[src/rtl/cdc_pkg.sv]
// Shared definitions for the CDC launch path: FSM state encoding and the
// hold-counter width helper used by cdc_sender.
package cdc_pkg;

  // Launcher FSM states; encodings are fixed so they stay stable across
  // builds and match existing waveform decoders.
  typedef enum logic [1:0] {
    CDC_ST_IDLE     = 2'd0,
    CDC_ST_HOLD     = 2'd1,
    CDC_ST_WAIT_ACK = 2'd2
  } cdc_state_e;

  // Hold counter width: wide enough for HOLD_CYCLES-1 plus one spare bit.
  function automatic int unsigned cdc_cnt_width(input int unsigned hold_cycles);
    return $clog2(hold_cycles) + 1;
  endfunction

endpackage

[src/rtl/cdc_ack_sync.sv]
// 1-bit multi-flop synchronizer for the ack toggle returning from the
// destination domain. Chain resets to 0 asynchronously.
module cdc_ack_sync #(
  parameter int unsigned SYNC_TIMES = 3
) (
  input  logic clk,
  input  logic reset_n,
  input  logic ack_async,
  output logic ack_synced
);

  logic [SYNC_TIMES-1:0] chain;

  // Shift the asynchronous ack through SYNC_TIMES flops.
  always_ff @(posedge clk or negedge reset_n) begin
    if (!reset_n) begin
      chain <= '0;
    end else begin
      chain <= {chain[SYNC_TIMES-2:0], ack_async};
    end
  end

  assign ack_synced = chain[SYNC_TIMES-1];

endmodule

[src/rtl/cdc_sender.sv]
// Source-domain launcher for the multi-flop CDC synchronizer. Accepts words
// on a valid/ready handshake, launches them onto data_out, flips req_toggle
// per word and holds data_out for at least HOLD_CYCLES source cycles.
// Optional feature macro: CDC_SENDER_ACK_EN -- when defined, each new word
// additionally waits for the synchronized ack_toggle to match req_toggle.
module cdc_sender
  import cdc_pkg::*;
#(
  parameter int unsigned DATA_WIDTH  = 8,
  parameter int unsigned HOLD_CYCLES = 8,
  parameter int unsigned SYNC_TIMES  = 3
) (
  input  logic                  clk,
  input  logic                  reset_n,
  input  logic [DATA_WIDTH-1:0] data_in,
  input  logic                  valid_in,
  output logic                  ready_out,
  output logic [DATA_WIDTH-1:0] data_out,
  output logic                  req_toggle,
  input  logic                  ack_toggle,
  output logic                  busy
);

  localparam int unsigned       CNT_W     = cdc_cnt_width(HOLD_CYCLES);
  localparam logic [CNT_W-1:0]  HOLD_LOAD = CNT_W'(HOLD_CYCLES - 1);

  cdc_state_e       state;
  cdc_state_e       state_next;
  logic [CNT_W-1:0] cnt;
  logic             accept;
  logic             ready_d;
  logic             ack_match;

`ifdef CDC_SENDER_ACK_EN
  logic ack_synced;

  cdc_ack_sync #(
    .SYNC_TIMES(SYNC_TIMES)
  ) u_ack_sync (
    .clk       (clk),
    .reset_n   (reset_n),
    .ack_async (ack_toggle),
    .ack_synced(ack_synced)
  );

  // Level compare only: an ack edge is never latched, so an early or
  // spurious ack cannot shorten the hold period.
  assign ack_match = (ack_synced == req_toggle);
`else
  localparam int unsigned SYNC_TIMES_UNUSED = SYNC_TIMES;
  logic ack_unused;

  assign ack_unused = ack_toggle;
  assign ack_match  = 1'b1;
`endif

  // State register.
  always_ff @(posedge clk or negedge reset_n) begin
    if (!reset_n) begin
      state <= CDC_ST_IDLE;
    end else begin
      state <= state_next;
    end
  end

  // Next-state decode.
  always_comb begin
    state_next = state;
    unique case (state)
      CDC_ST_IDLE: begin
        if (accept) begin
          state_next = CDC_ST_HOLD;
        end
      end
      CDC_ST_HOLD: begin
        if (cnt == '0) begin
`ifdef CDC_SENDER_ACK_EN
          state_next = ack_match ? CDC_ST_IDLE : CDC_ST_WAIT_ACK;
`else
          state_next = CDC_ST_IDLE;
`endif
        end
      end
      CDC_ST_WAIT_ACK: begin
        if (ack_match) begin
          state_next = CDC_ST_IDLE;
        end
      end
      default: state_next = CDC_ST_IDLE;
    endcase
  end

  // Output decode: accept strobe, next ready value and busy flag.
  always_comb begin
    accept  = (state == CDC_ST_IDLE) && valid_in && ready_out;
    // Ready is high exactly when the FSM is (next) idle and not accepting;
    // an accept always moves state_next to HOLD, so this covers both.
    ready_d = (state_next == CDC_ST_IDLE);
    busy    = (state != CDC_ST_IDLE);
  end

  // Registered ready; low out of reset, rises on the first edge after release.
  always_ff @(posedge clk or negedge reset_n) begin
    if (!reset_n) begin
      ready_out <= 1'b0;
    end else begin
      ready_out <= ready_d;
    end
  end

  // Launch register and request toggle; updated only on an accept.
  always_ff @(posedge clk or negedge reset_n) begin
    if (!reset_n) begin
      data_out   <= '0;
      req_toggle <= 1'b0;
    end else if (accept) begin
      data_out   <= data_in;
      req_toggle <= ~req_toggle;
    end
  end

  // Hold counter: loaded on accept, counts down in HOLD, saturates at 0.
  always_ff @(posedge clk or negedge reset_n) begin
    if (!reset_n) begin
      cnt <= '0;
    end else if (accept) begin
      cnt <= HOLD_LOAD;
    end else if ((state == CDC_ST_HOLD) && (cnt != '0)) begin
      cnt <= cnt - 1'b1;
    end
  end

endmodule

[config.mk]
export PLATFORM = ihp-sg13g2
export DESIGN_NAME = cdc_sender
export DESIGN_NICKNAME = d
export VERILOG_FILES = /design/src/rtl/cdc_pkg.sv /design/src/rtl/cdc_ack_sync.sv /design/src/rtl/cdc_sender.sv
export SDC_FILE = /design/constraint.sdc
export NUM_CORES = 1
export LEC_CHECK = 0
export ABC_CLOCK_PERIOD_IN_PS = 800
export BUFFER_PORTS_ARGS = -buffer_cell sg13g2_buf_2
export CORE_AREA = 17 17 80 83
export CTS_CLUSTER_DIAMETER = 80
export DETAILED_ROUTE_END_ITERATION = 12
export DIE_AREA = 0 0 97 100
export PLACE_DENSITY = 0.51
export SETUP_SLACK_MARGIN = 0.1
export SKIP_LAST_GASP = 1
export SYNTH_ARGS = -nofsm -noshare
export SYNTH_HDL_FRONTEND = slang
export SYNTH_SLANG_ARGS = --single-unit
[constraint.sdc]
create_clock -name clk -period 0.8 [get_ports clk]
set_input_delay 0.12 -clock clk [delete_from_list [all_inputs] [get_ports clk]]
set_output_delay 0.12 -clock clk [all_outputs]
set_load 0.005 [all_outputs]
---- Yosys cells after proc, flatten, opt, wreduce, memory -nomap -nowiden ----
Index checks and enable logic that the tools add are counted.
operators by class
  reduce and logical (&&, ||, !) cells .... 9
  equality and inequality tests ........... 1
  muxes and demuxes ....................... 5
  add/subtract/negate cells ............... 1
  bitwise operators ....................... 1
operator list
  cell                 count
  $mux 4               2
  $logic_not 2->1      2
  $logic_not 4->1      1
  $mux 2               2
  $pmux 2 s2           1
  $reduce_bool 2->1    2
  $reduce_bool 4->1    1
  $sub 4x1->4 const B  1
  $logic_and 1x1->1    3
  $eq 2x1->1 const B   1
  $not 1->1            1
storage, ports and cells
  register bits after elaboration ......... 16
  output and inout bits ................... 11

---- Logic depth before layout (Yosys ltp) ----
Gate-level depths: netlist (run 1).
  depth in word-level cells ............... 6
  gate-level depth with buffers ........... 4
  mapped depth without buffers ............ 3

---- Worst setup path after synthesis (run 1) ----
OpenSTA, ideal clock, no wires.
  kind .................................... reg-to-reg
  start point ............................. register ready_out
  end point ............................... register data_out[4]
  required time ........................... 0.678 ns
  slack ................................... 0.050 ns
  clock period less this slack ............ 0.750 ns
  library setup time ...................... 0.122 ns
  buffers on the path ..................... 1
  stages on the path, launching flop included .. 5
  arrival time ............................ 0.628 ns
  cell sequence ........................... dfrbpq_1 nand2_2 nor2_2 buf_8 mux2_1
between the ends
  word-level cells in the longest chain between the ends .. 1
ends and longest elaborated chain
  element                 line               RTL
  start, declared         cdc_sender.sv:17   output logic ready_out,
  start signal, assigned  cdc_sender.sv:107  ready_out <= ready_d;
  $logic_and 1x1->1       cdc_sender.sv:95   accept = (state == CDC_ST_IDLE) && valid_in && ready_out;
  end signal, assigned    cdc_sender.sv:117  data_out <= data_in;
  end, declared           cdc_sender.sv:18   output logic [DATA_WIDTH-1:0] data_out,
No other way between the ends.
A chain may end at the register's enable or synchronous reset.

---- Worst setup path after layout (run 1) ----
  start point ............................. register ready_out
  end point ............................... register data_out[3]
The elaborated chain is that of the path after synthesis.

==> impl_metrics.py, run 1 <==
metrics = {
    "worst_hold_path": {
        "min_path_type": "input port to flip-flop",
    },
    "routing": {
        "initialDrtViolationCount": 19,
        "drc": 0,
        "drt-total-wl_um": 2090,
        "via_count": 439,
        "wire_per_inst_um": 24.6,
        "vias_per_cell": 5.16,
        "wl_metal4_um": 0,
        "dr.pass1.iters": 3,
        "metal3_length_um": 997,
        "topRoutingLayerUsed": "Metal3",
        "antenna_left": 0,
        "routedLengthmetal2_um": 1100,
    },
    "cts": {
        "clk_pin_slew_worst_paths_ns": 0.05,
        "tritoncts": "done",
        "cts_buffers": 5,
        "clk_path_buf_depth": 2,
        "ctsRootBufferMaster": "buf_2",
        "clock_sinks": 15,
        "clk_latency_ns": 0.18,
        "hold_buffers": 0,
        "ctsHtreeMaxLevel": 2,
    },
    "worst_setup_path": {
        "max_stage_delay_ns": 0.20,
        "cp.required_ns": 0.86,
        "path_cells": "nand2_2 > nor2_2 > buf_8 > mux2_2",
        "cp_max_fo": 5,
        "worstSetupStartpointType": "flip-flop",
        "crit_path_top_delay_cell": "dfrbpq_2",
        "critical_path_class": "flip-flop to flip-flop",
        "arrival_ns": 0.83,
        "crit_path_end_kind": "flip-flop",
    },
    "global_routing": {
        "grt_util_all_layers": 0.0338,
        "grt_pass1_wl_um": 3210,
        "gr-total-overflow": 0,
        "grt_start_max_net_pins": 8,
        "antenna_found_initial": 0,
        "grt_pass1_vias": 495,
    },
    "finish": {
        "drive_above_1_share": 0.541,
        "n_antenna_cell": 0,
        "nets": 96,
        "fillers": 243,
        "area_growth_pct": 35.7,
        "instances_no_fill": 85,
        "fin_util": 0.404,
    },
    "synth": {
        "syn_nets": 57,
        "syn-cell-area_um2": 1120,
        "ys_ff_latch": 15,
        "synth_area_leaders": "dfrbpq_1 65%, mux2_2 7.1%, mux2_1 6.5%",
        "netlist.area_leader.share": 0.654,
        "synth.largest_area_cell": "dfrbpq_1",
        "synth_cells": 45,
        "yosysWarnings": 1,
        "ys_types": 20,
        "syn_avg_cell_area_um2": 25.0,
        "synth_seq_area_share": 0.654,
    },
    "timing": {
        "fanout_violations": 0,
        "fmax_mhz": 1300,
        "finalHoldViolations": 0,
        "holdWs_ns": 0.122,
        "maxSlewHeadroom": 0.955,
        "period_share": 0.961,
        "rsz0062_at_grt": "true",
        "maxSlewViolCount": 0,
        "tightest_slew_ns": 0.112,
        "fin_skew_ns": 0.00933,
        "finalSetupViolCount": 0,
        "period_needed_ns": 0.769,
        "tns_ns": 0,
    },
    "placed_design": {
        "numPortBuffers": 21,
        "dp_cells": 71,
        "dpl.hpwl_um": 1560,
        "place_congestion": 0.510,
    },
    "floorplanning": {
        "taps": 0,
        "floorplan.initialDensity": 0.298,
        "row_count": 16,
        "fp.dieH_um": 100,
        "io_pins": 23,
        "die_w_um": 97,
        "die_area_um2": 9700,
        "coreArea_um2": 3770,
    },
    "pwr": {
        "power_density_nw_per_um2": 1900,
        "leakagePower_nw": 149,
        "peakVddDrop_mv": 9.43,
        "power_mw": 2.90,
    },
    "flow_run": {
        "cap_violations": 0,
    },
    "run_status": {
        "outcome": "finished, final reports clean",
    },
}
## Yosys cell counts (all sizes together)
cell type / count
dfrbpq: 15
mux2: 8
nor3: 4
nor2: 3
nand2b: 2
a21o: 1
a21oi: 1
a22oi: 1
and2: 1
buf: 1
inv: 1
nand2: 1
nand3b: 1
o21ai: 1
or2: 1
or3: 1
or4: 1
xor2: 1
## stage by stage
| stage | setup WS (ns) | cell area (µm²) |
|---|---|---|
| after floorplan | 0.0506 | 1120 |
| after global placement | 0.0401 | 1360 |
| after detailed placement | 0.0266 | 1360 |
| after CTS | 0.0551 | 1470 |
| after global routing | -0.0165 | 1520 |
| final | 0.0312 | 1520 |
## worst max-delay path: cells and delay by family (launching register included)
| family | cells | cell delay (ns) |
|---|---|---|
| DFF | 1 | 0.20 |
| muxes | 1 | 0.17 |
| and+or+nand+nor | 2 | 0.16 |
| buffers and inverters | 1 | 0.11 |
## flip-flops by register name, indices dropped and copies added (netlist names)
signal	count
ready_out	1
state	1
data_out	8
req_toggle	1
cnt	4
## cell usage in the layout (no fill, tap or decap), drive strengths merged
cell,n
nand3b,1
nand2b,2
or4,1
xor2,1
dfrbpq,15
a22oi,1
mux2,8
or3,1
a21oi,1
buf,40
or2,1
nand2,1
nor3,4
o21ai,1
a21o,1
inv,2
nor2,3
and2,1
## timing repair
item / CTS / global route
resized for setup: 4 / 8
setup endpoints to repair: 13 / 15
setup buffers: 4 / 2
pin swaps: 1 / 0
## kinds of logic after synthesis
| family | count (synthesis) | share of synthesized area |
|---|---|---|
| DFF | 15 | 0.654 |
| and+or+nand+nor | 15 | 0.134 |
| muxes | 8 | 0.136 |
| AOI/OAI and AO/OA | 4 | 0.0371 |
| buffers and inverters | 2 | 0.0258 |
| xor gates and xnor gates | 1 | 0.0129 |
## power breakdown
group          switching, mW  internal (mW)  total (mW)
Clock                  0.175          0.155       0.330
Combinational          0.291          0.589       0.880
Sequential             0.158           1.53        1.69
## layer usage
| layer | GRT usage | vias to the layer above |
|---|---|---|
| Metal3 | 0.0577 | 0 |
| Metal5 | 0 | - |
| Metal1 | - | 246 |
| Metal2 | 0.0804 | 193 |
| Metal4 | 0 | 0 |
## final timing paths
check / startpoint / endpoint / slack (ns) / cells past startpoint
min: data_in[6] / data_out[6]$_DFFE_PN0P_ / 0.12 / 2
max in group asynchronous: reset_n / cnt[3]$_DFFE_PN0P_ / 0.44 / 2
min reg2reg: req_toggle$_DFFE_PN0P_ / req_toggle$_DFFE_PN0P_ / 0.28 / 1
max reg2reg: ready_out$_DFF_PN0_ / data_out[3]$_DFFE_PN0P_ / 0.03 / 4
max: ready_out$_DFF_PN0_ / data_out[3]$_DFFE_PN0P_ / 0.03 / 4
min in group asynchronous: reset_n / data_out[1]$_DFFE_PN0P_ / 0.17 / 1
## area by class of cell
cell class / instances / area (µm²) / area share
sequential: 15 / 744 / 0.488
multi-input combinational: 28 / 379 / 0.249
timing repair buffer: 33 / 330 / 0.217
clock buffer: 7 / 59.9 / 0.0393
clock inverter: 1 / 5.44 / 0.00357
inverter: 1 / 5.44 / 0.00357
(Power assumes the default switching activity.)
==> run 2: changes to the inputs <==
--- a/config.mk
+++ b/config.mk
@@ -5,15 +5,16 @@
 export SDC_FILE = /design/constraint.sdc
 export NUM_CORES = 1
 export LEC_CHECK = 0
-export ABC_CLOCK_PERIOD_IN_PS = 800
+export ABC_CLOCK_PERIOD_IN_PS = 990
 export BUFFER_PORTS_ARGS = -buffer_cell sg13g2_buf_2
 export CORE_AREA = 17 17 80 83
 export CTS_CLUSTER_DIAMETER = 80
 export DETAILED_ROUTE_END_ITERATION = 12
 export DIE_AREA = 0 0 97 100
-export PLACE_DENSITY = 0.51
+export PLACE_DENSITY = 0.49
 export SETUP_SLACK_MARGIN = 0.1
 export SKIP_LAST_GASP = 1
+export SLEW_MARGIN = 20
 export SYNTH_ARGS = -nofsm -noshare
 export SYNTH_HDL_FRONTEND = slang
 export SYNTH_SLANG_ARGS = --single-unit
==> constraint.sdc (replaced) <==
create_clock -name clk -period 0.99 [get_ports clk]
set_input_delay 0.1485 -clock clk [delete_from_list [all_inputs] [get_ports clk]]
set_output_delay 0.1485 -clock clk [all_outputs]
set_load 0.005 [all_outputs]
==> impl_metrics.py, run 2 (synthesized netlist as in run 1, its figures left out) <==
metrics = {
    "run_status": {
        "outcome": "finished, final reports clean",
    },
    "routing": {
        "drt-total-wl_um": 1890,
        "via_count": 419,
        "initialDrtViolationCount": 26,
        "dr.pass1.iters": 3,
        "drc": 0,
        "wire_per_inst_um": 24.2,
        "antenna_left": 0,
        "vias_per_cell": 5.37,
    },
    "global_routing": {
        "grt_util_all_layers": 0.0305,
        "gr-total-overflow": 0,
        "grt_pass1_wl_um": 2940,
        "grt_start_max_net_pins": 9,
        "grt_pass1_vias": 490,
        "antenna_found_initial": 0,
    },
    "cts": {
        "clk_latency_ns": 0.18,
        "clock_sinks": 15,
        "hold_buffers": 0,
        "clk_path_buf_depth": 2,
        "clk_pin_slew_worst_paths_ns": 0.05,
        "post-cts-setup-buffer-count": 2,
        "ctsHtreeMaxLevel": 2,
        "cts_repair_resize_count": 0,
        "tritoncts": "done",
        "cts_buffers": 5,
        "ctsRootBufferMaster": "buf_2",
    },
    "placed_design": {
        "numPortBuffers": 21,
        "dpl.hpwl_um": 1470,
        "place_congestion": 0.487,
    },
    "worst_setup_path": {
        "cp.required_ns": 1.05,
        "crit_path_end_kind": "flip-flop",
        "worstSetupStartpoint": "ready_out$_DFF_PN0_",
        "max_stage_delay_ns": 0.20,
        "critical_path_class": "flip-flop to flip-flop",
        "cp_num_buf_inv": 1,
        "arrival_ns": 0.82,
        "path_delay_family": "flip-flops",
        "crit_path_top_delay_cell": "dfrbpq_1",
        "worstSetupStartpointType": "flip-flop",
        "cp_max_fo": 4,
        "worstReg2RegStart": "ready_out$_DFF_PN0_",
        "path_cells": "nand2_2 > nor2_2 > buf_2 > mux2_2",
    },
    "pwr": {
        "leakagePower_nw": 155,
        "clockPowerShare": 0.108,
        "pwr-share-seq": 0.621,
        "power_mw": 2.14,
        "switchingPower_mw": 0.445,
        "combPwrFrac": 0.272,
        "peakVddDrop_mv": 5.80,
        "power_density_nw_per_um2": 1530,
        "switching_share": 0.208,
        "internal-power_mw": 1.70,
    },
    "timing": {
        "tightest_slew_ns": 0.161,
        "finalSetupViolCount": 0,
        "fmax_mhz": 1310,
        "period_share": 0.772,
        "period_needed_ns": 0.765,
        "holdWs_ns": 0.151,
        "tns_ns": 0,
        "fanout_violations": 0,
        "rsz0062_at_grt": "false",
        "maxSlewHeadroom": 0.936,
        "fin_skew_ns": 0.00476,
        "maxSlewViolCount": 0,
        "finalHoldViolations": 0,
    },
    "worst_hold_path": {
        "min_path_type": "input port to asynchronous set/reset pin",
    },
    "floorplanning": {
        "coreArea_um2": 3770,
        "die_area_um2": 9700,
        "row_count": 16,
        "fp.dieH_um": 100,
        "io_pins": 23,
        "die_w_um": 97,
        "floorplan.initialDensity": 0.298,
        "taps": 0,
    },
    "finish": {
        "top_register": "data_out",
        "area_growth_pct": 24.9,
        "mostFrequentLayoutCells": "28 x buf_2, 15 x dfrbpq_1",
        "final_common_cell": "buf_2",
        "largest_register_ffs": 8,
        "largest_registers": "data_out (8), cnt (4)",
        "drive_above_1_share": 0.462,
        "fillers": 242,
        "n_antenna_cell": 0,
        "nets": 91,
    },
    "flow_run": {
        "cap_violations": 0,
    },
}
==> run 2: metrics by stage <==
step | setup slack [ns] | instances | util | area (µm²)
6_report | 0.225 | 78 | 0.372 | 1400
5_1_grt | 0.150 | 78 | 0.372 | 1400
4_1_cts | 0.213 | 78 | 0.372 | 1400
3_5_place_dp | 0.0746 | 70 | 0.354 | 1340
3_3_place_gp | 0.0823 | 70 | 0.354 | 1340
2_1_floorplan | 0.240 | 45 | - | 1120
==> run 2: worst register-to-register path: cells and delay by family (launching register included) <==
kind / cells / stage delay (ns)
flops: 1 / 0.20
simple gates: 2 / 0.14
mux: 1 / 0.19
buf+inv: 1 / 0.12
==> run 2: power by group through the flow <==
stage               Sequential (mW)  Combinational [mW]  Clock (mW)
CTS                            1.33               0.595       0.239
global placement               1.34               0.581           0
global route                   1.36               0.657       0.264
detailed placement             1.34               0.584           0
floorplan                      1.34               0.331           0
finish                         1.33               0.583       0.231
==> run 2: path summary, 6_finish.rpt <==
path	to	slack [ns]	cells after the start
max reg2reg	data_out[0]$_DFFE_PN0P_	0.23	4
min	req_toggle$_DFFE_PN0P_	0.15	1
max in group asynchronous	ready_out$_DFF_PN0_	0.61	2
min in group clk	cnt[0]$_DFFE_PN0P_	0.15	3
min reg2reg	req_toggle$_DFFE_PN0P_	0.28	1
max	data_out[0]$_DFFE_PN0P_	0.23	4
==> run 2: per-layer routing <==
| layer | global-route usage | vias up | routed length, µm |
|---|---|---|---|
| Metal1 | - | 235 | - |
| Metal2 | 0.0757 | 182 | 965 |
| Metal4 | 0 | 0 | 2 |
| Metal3 | 0.0501 | 2 | 921 |
| Metal5 | 0 | - | 0 |
==> run 2: area by class of cell <==
cell class,count,area [µm²],share of cell area
clock buffers,5,45.4,0.0323
inverters,1,5.44,0.00388
clock inverters,1,5.44,0.00388
repair buffers,28,252,0.180
multi-input cells,28,359,0.256
flip-flops and latches,15,735,0.524
==> run 3: changes to the inputs <==
--- a/config.mk
+++ b/config.mk
@@ -5,13 +5,14 @@
 export SDC_FILE = /design/constraint.sdc
 export NUM_CORES = 1
 export LEC_CHECK = 0
-export ABC_CLOCK_PERIOD_IN_PS = 990
+export ABC_AREA = 1
+export ABC_CLOCK_PERIOD_IN_PS = 800
 export BUFFER_PORTS_ARGS = -buffer_cell sg13g2_buf_2
 export CORE_AREA = 17 17 80 83
 export CTS_CLUSTER_DIAMETER = 80
 export DETAILED_ROUTE_END_ITERATION = 12
 export DIE_AREA = 0 0 97 100
-export PLACE_DENSITY = 0.49
+export PLACE_DENSITY = 0.5
 export SETUP_SLACK_MARGIN = 0.1
 export SKIP_LAST_GASP = 1
 export SLEW_MARGIN = 20
==> constraint.sdc (replaced) <==
create_clock -name clk -period 0.8 [get_ports clk]
set_input_delay 0.12 -clock clk [delete_from_list [all_inputs] [get_ports clk]]
set_output_delay 0.12 -clock clk [all_outputs]
set_load 0.005 [all_outputs]
==> impl_metrics.py, run 3 <==
metrics = {
    "run_status": {
        "outcome": "finished, final reports clean",
    },
    "worst_setup_path": {
        "cp_max_fo": 4,
        "worstSetupStartpoint": "state[0]$_DFF_PN0_",
        "cp.required_ns": 0.87,
        "rr_worst_depth": 7,
        "arrival_ns": 0.82,
        "cp-endpoint": "cnt[2]$_DFFE_PN0P_",
        "worstSetupStartpointType": "flip-flop",
        "critical_path_class": "flip-flop to flip-flop",
        "r2r-end": "cnt[2]$_DFFE_PN0P_",
        "rrSetupSlack_ns": 0.05,
        "worstReg2RegStart": "state[0]$_DFF_PN0_",
        "crit_path_end_kind": "flip-flop",
    },
    "finish": {
        "largest_registers": "data_out (8), cnt (4)",
        "final_common_cell": "buf_2",
        "fillers": 249,
        "nets": 105,
        "n_antenna_cell": 0,
        "top_register": "data_out",
        "area_growth_pct": 32.6,
        "drive_above_1_share": 0.457,
        "largest_register_ffs": 8,
        "mostFrequentLayoutCells": "30 x buf_2, 11 x dfrbpq_1, 8 x nand3_1, 8 x mux2_1, 8 x buf_1",
    },
    "timing": {
        "fanout_violations": 0,
        "finalSetupViolCount": 0,
        "fin_skew_ns": 0.00583,
        "rsz0062_at_grt": "true",
        "period_needed_ns": 0.748,
        "fin_ws_ns": 0.0524,
        "period_share": 0.935,
        "maxSlewHeadroom": 0.949,
        "maxSlewViolCount": 0,
        "tns_ns": 0,
        "finalHoldViolations": 0,
        "fmax_mhz": 1340,
        "tightest_slew_ns": 0.127,
    },
    "placed_design": {
        "dpl.hpwl_um": 1570,
        "numPortBuffers": 21,
        "dpl_worst_slack_ns": 0.00667,
        "place_congestion": 0.476,
    },
    "global_routing": {
        "grt_pass1_wl_um": 3460,
        "grt_pass1_vias": 563,
        "use_metal3": 0.0589,
        "metal4_usage": 0,
        "use_metal2": 0.0895,
        "antenna_found_initial": 0,
        "gr-total-overflow": 0,
        "busiest_layer": "Metal2",
        "grt_start_max_net_pins": 8,
        "grt_util_all_layers": 0.0360,
    },
    "routing": {
        "antenna_left": 0,
        "vias_per_cell": 5.27,
        "wire_per_inst_um": 22.5,
        "via_count": 495,
        "initialDrtViolationCount": 17,
        "drc": 0,
        "dr.pass1.iters": 4,
        "drt-total-wl_um": 2120,
    },
    "cts": {
        "clk_latency_ns": 0.18,
        "clk_path_buf_depth": 2,
        "clock_sinks": 15,
        "hold_buffers": 0,
        "ctsRootBufferMaster": "buf_2",
        "clk_pin_slew_worst_paths_ns": 0.05,
        "tritoncts": "done",
        "cts_buffers": 5,
        "ctsHtreeMaxLevel": 2,
    },
    "floorplanning": {
        "die_w_um": 97,
        "row_count": 16,
        "die_area_um2": 9700,
        "taps": 0,
        "fp.dieH_um": 100,
        "floorplan.initialDensity": 0.310,
        "coreArea_um2": 3770,
        "io_pins": 23,
    },
    "pwr": {
        "power_density_nw_per_um2": 1910,
        "peakVddDrop_mv": 8.09,
        "leakagePower_nw": 145,
    },
    "synth": {
        "syn_avg_cell_area_um2": 21.7,
        "synth_cells": 54,
        "dominantRegCellSynth": "dfrbpq_1",
        "syn-cell-area_um2": 1170,
        "yosysMostFrequentCell": "dfrbpq_1",
        "yosysWarnings": 1,
        "ys_ff_latch": 15,
        "synthTopCellsByCount": "15 x dfrbpq_1, 9 x nand2_1, 8 x mux2_1, 8 x nand3_1, 3 x inv_1",
        "syn_nets": 66,
        "synth_seq_area_share": 0.628,
        "netlist.area_leader.share": 0.628,
        "synth_area_leaders": "dfrbpq_1 63%, mux2_1 12%, nand3_1 6.2%",
        "ys_types": 15,
        "synth.largest_area_cell": "dfrbpq_1",
    },
    "flow_run": {
        "cap_violations": 0,
    },
    "worst_hold_path": {
        "min_path_type": "input port to flip-flop",
    },
}
-- run 3: worst max-delay path, cell delays in order (launching register included) --
cell and delay (ns):
dfrbpq_2 0.20, inv_2 0.03, nand3_1 0.04, buf_4 0.11, buf_2 0.10, nand3_1 0.08, nand2_1 0.05, nand2_1 0.04
-- run 3: worst min path at each step --
stage,startpoint,cells past startpoint,to,slack (ns)
final,data_in[3],2,data_out[3]$_DFFE_PN0P_,0.12
after global routing,data_in[3],2,data_out[3]$_DFFE_PN0P_,0.1
after CTS,data_in[3],2,data_out[3]$_DFFE_PN0P_,0.12
after detailed placement,cnt[3]$_DFFE_PN0P_,2,cnt[3]$_DFFE_PN0P_,0.27
after global placement,req_toggle$_DFFE_PN0P_,1,req_toggle$_DFFE_PN0P_,0.27
after floorplan,reset_n,0,cnt[0]$_DFFE_PN0P_,0.22
-- run 3: stage by stage --
step | instance area (µm²) | utilization | power [mW] | std cells | hold slack [ns]
3_5_place_dp | 1390 | 0.367 | 2.50 | 81 | 0.274
2_1_floorplan | 1170 | - | 2.16 | 54 | 0.217
6_report | 1550 | 0.411 | 2.96 | 94 | 0.123
3_3_place_gp | 1390 | 0.367 | 2.49 | 81 | 0.269
5_1_grt | 1550 | 0.411 | 3.18 | 94 | 0.0993
4_1_cts | 1490 | 0.396 | 2.88 | 92 | 0.118
-- run 3: report_power, final --
| group | switching (mW) | internal (mW) |
|---|---|---|
| sequential | 0.113 | 1.53 |
| combinational | 0.418 | 0.568 |
| clock | 0.174 | 0.155 |
-- run 3: what timing repair did --
action | 4_1_cts | 5_1_grt
endpoints found under the setup margin | 12 | 16
cloned | 0 | 0
pin swaps | 3 | 1
setup buffers | 3 | 2
endpoints found under the hold margin | 0 | 0
resized for setup | 5 | 10
-- run 3: cell type report --
type                    count  area (µm²)  share of cell area
multi-input cells          33         388               0.250
repair buffers             34         332               0.214
flip-flops and latches     15         742               0.478
clock inverters             1        5.44             0.00351
inverters                   4        23.6              0.0152
clock buffers               7        59.9              0.0386
-- run 3: cells by family after synthesis --
kind of cell           synth area share
AND/OR/NAND/NOR                   0.144
flip-flops                        0.628
multiplexers                      0.124
buffers and inverters            0.0527
AO/OA/AOI/OAI                    0.0264
XOR/XNOR                         0.0248
-- run 3: metal layers --
layer | vias up | wire length, µm
Metal1 | 270 | -
Metal2 | 221 | 1100
Metal3 | 4 | 991
Metal4 | 0 | 26
Metal5 | - | 0
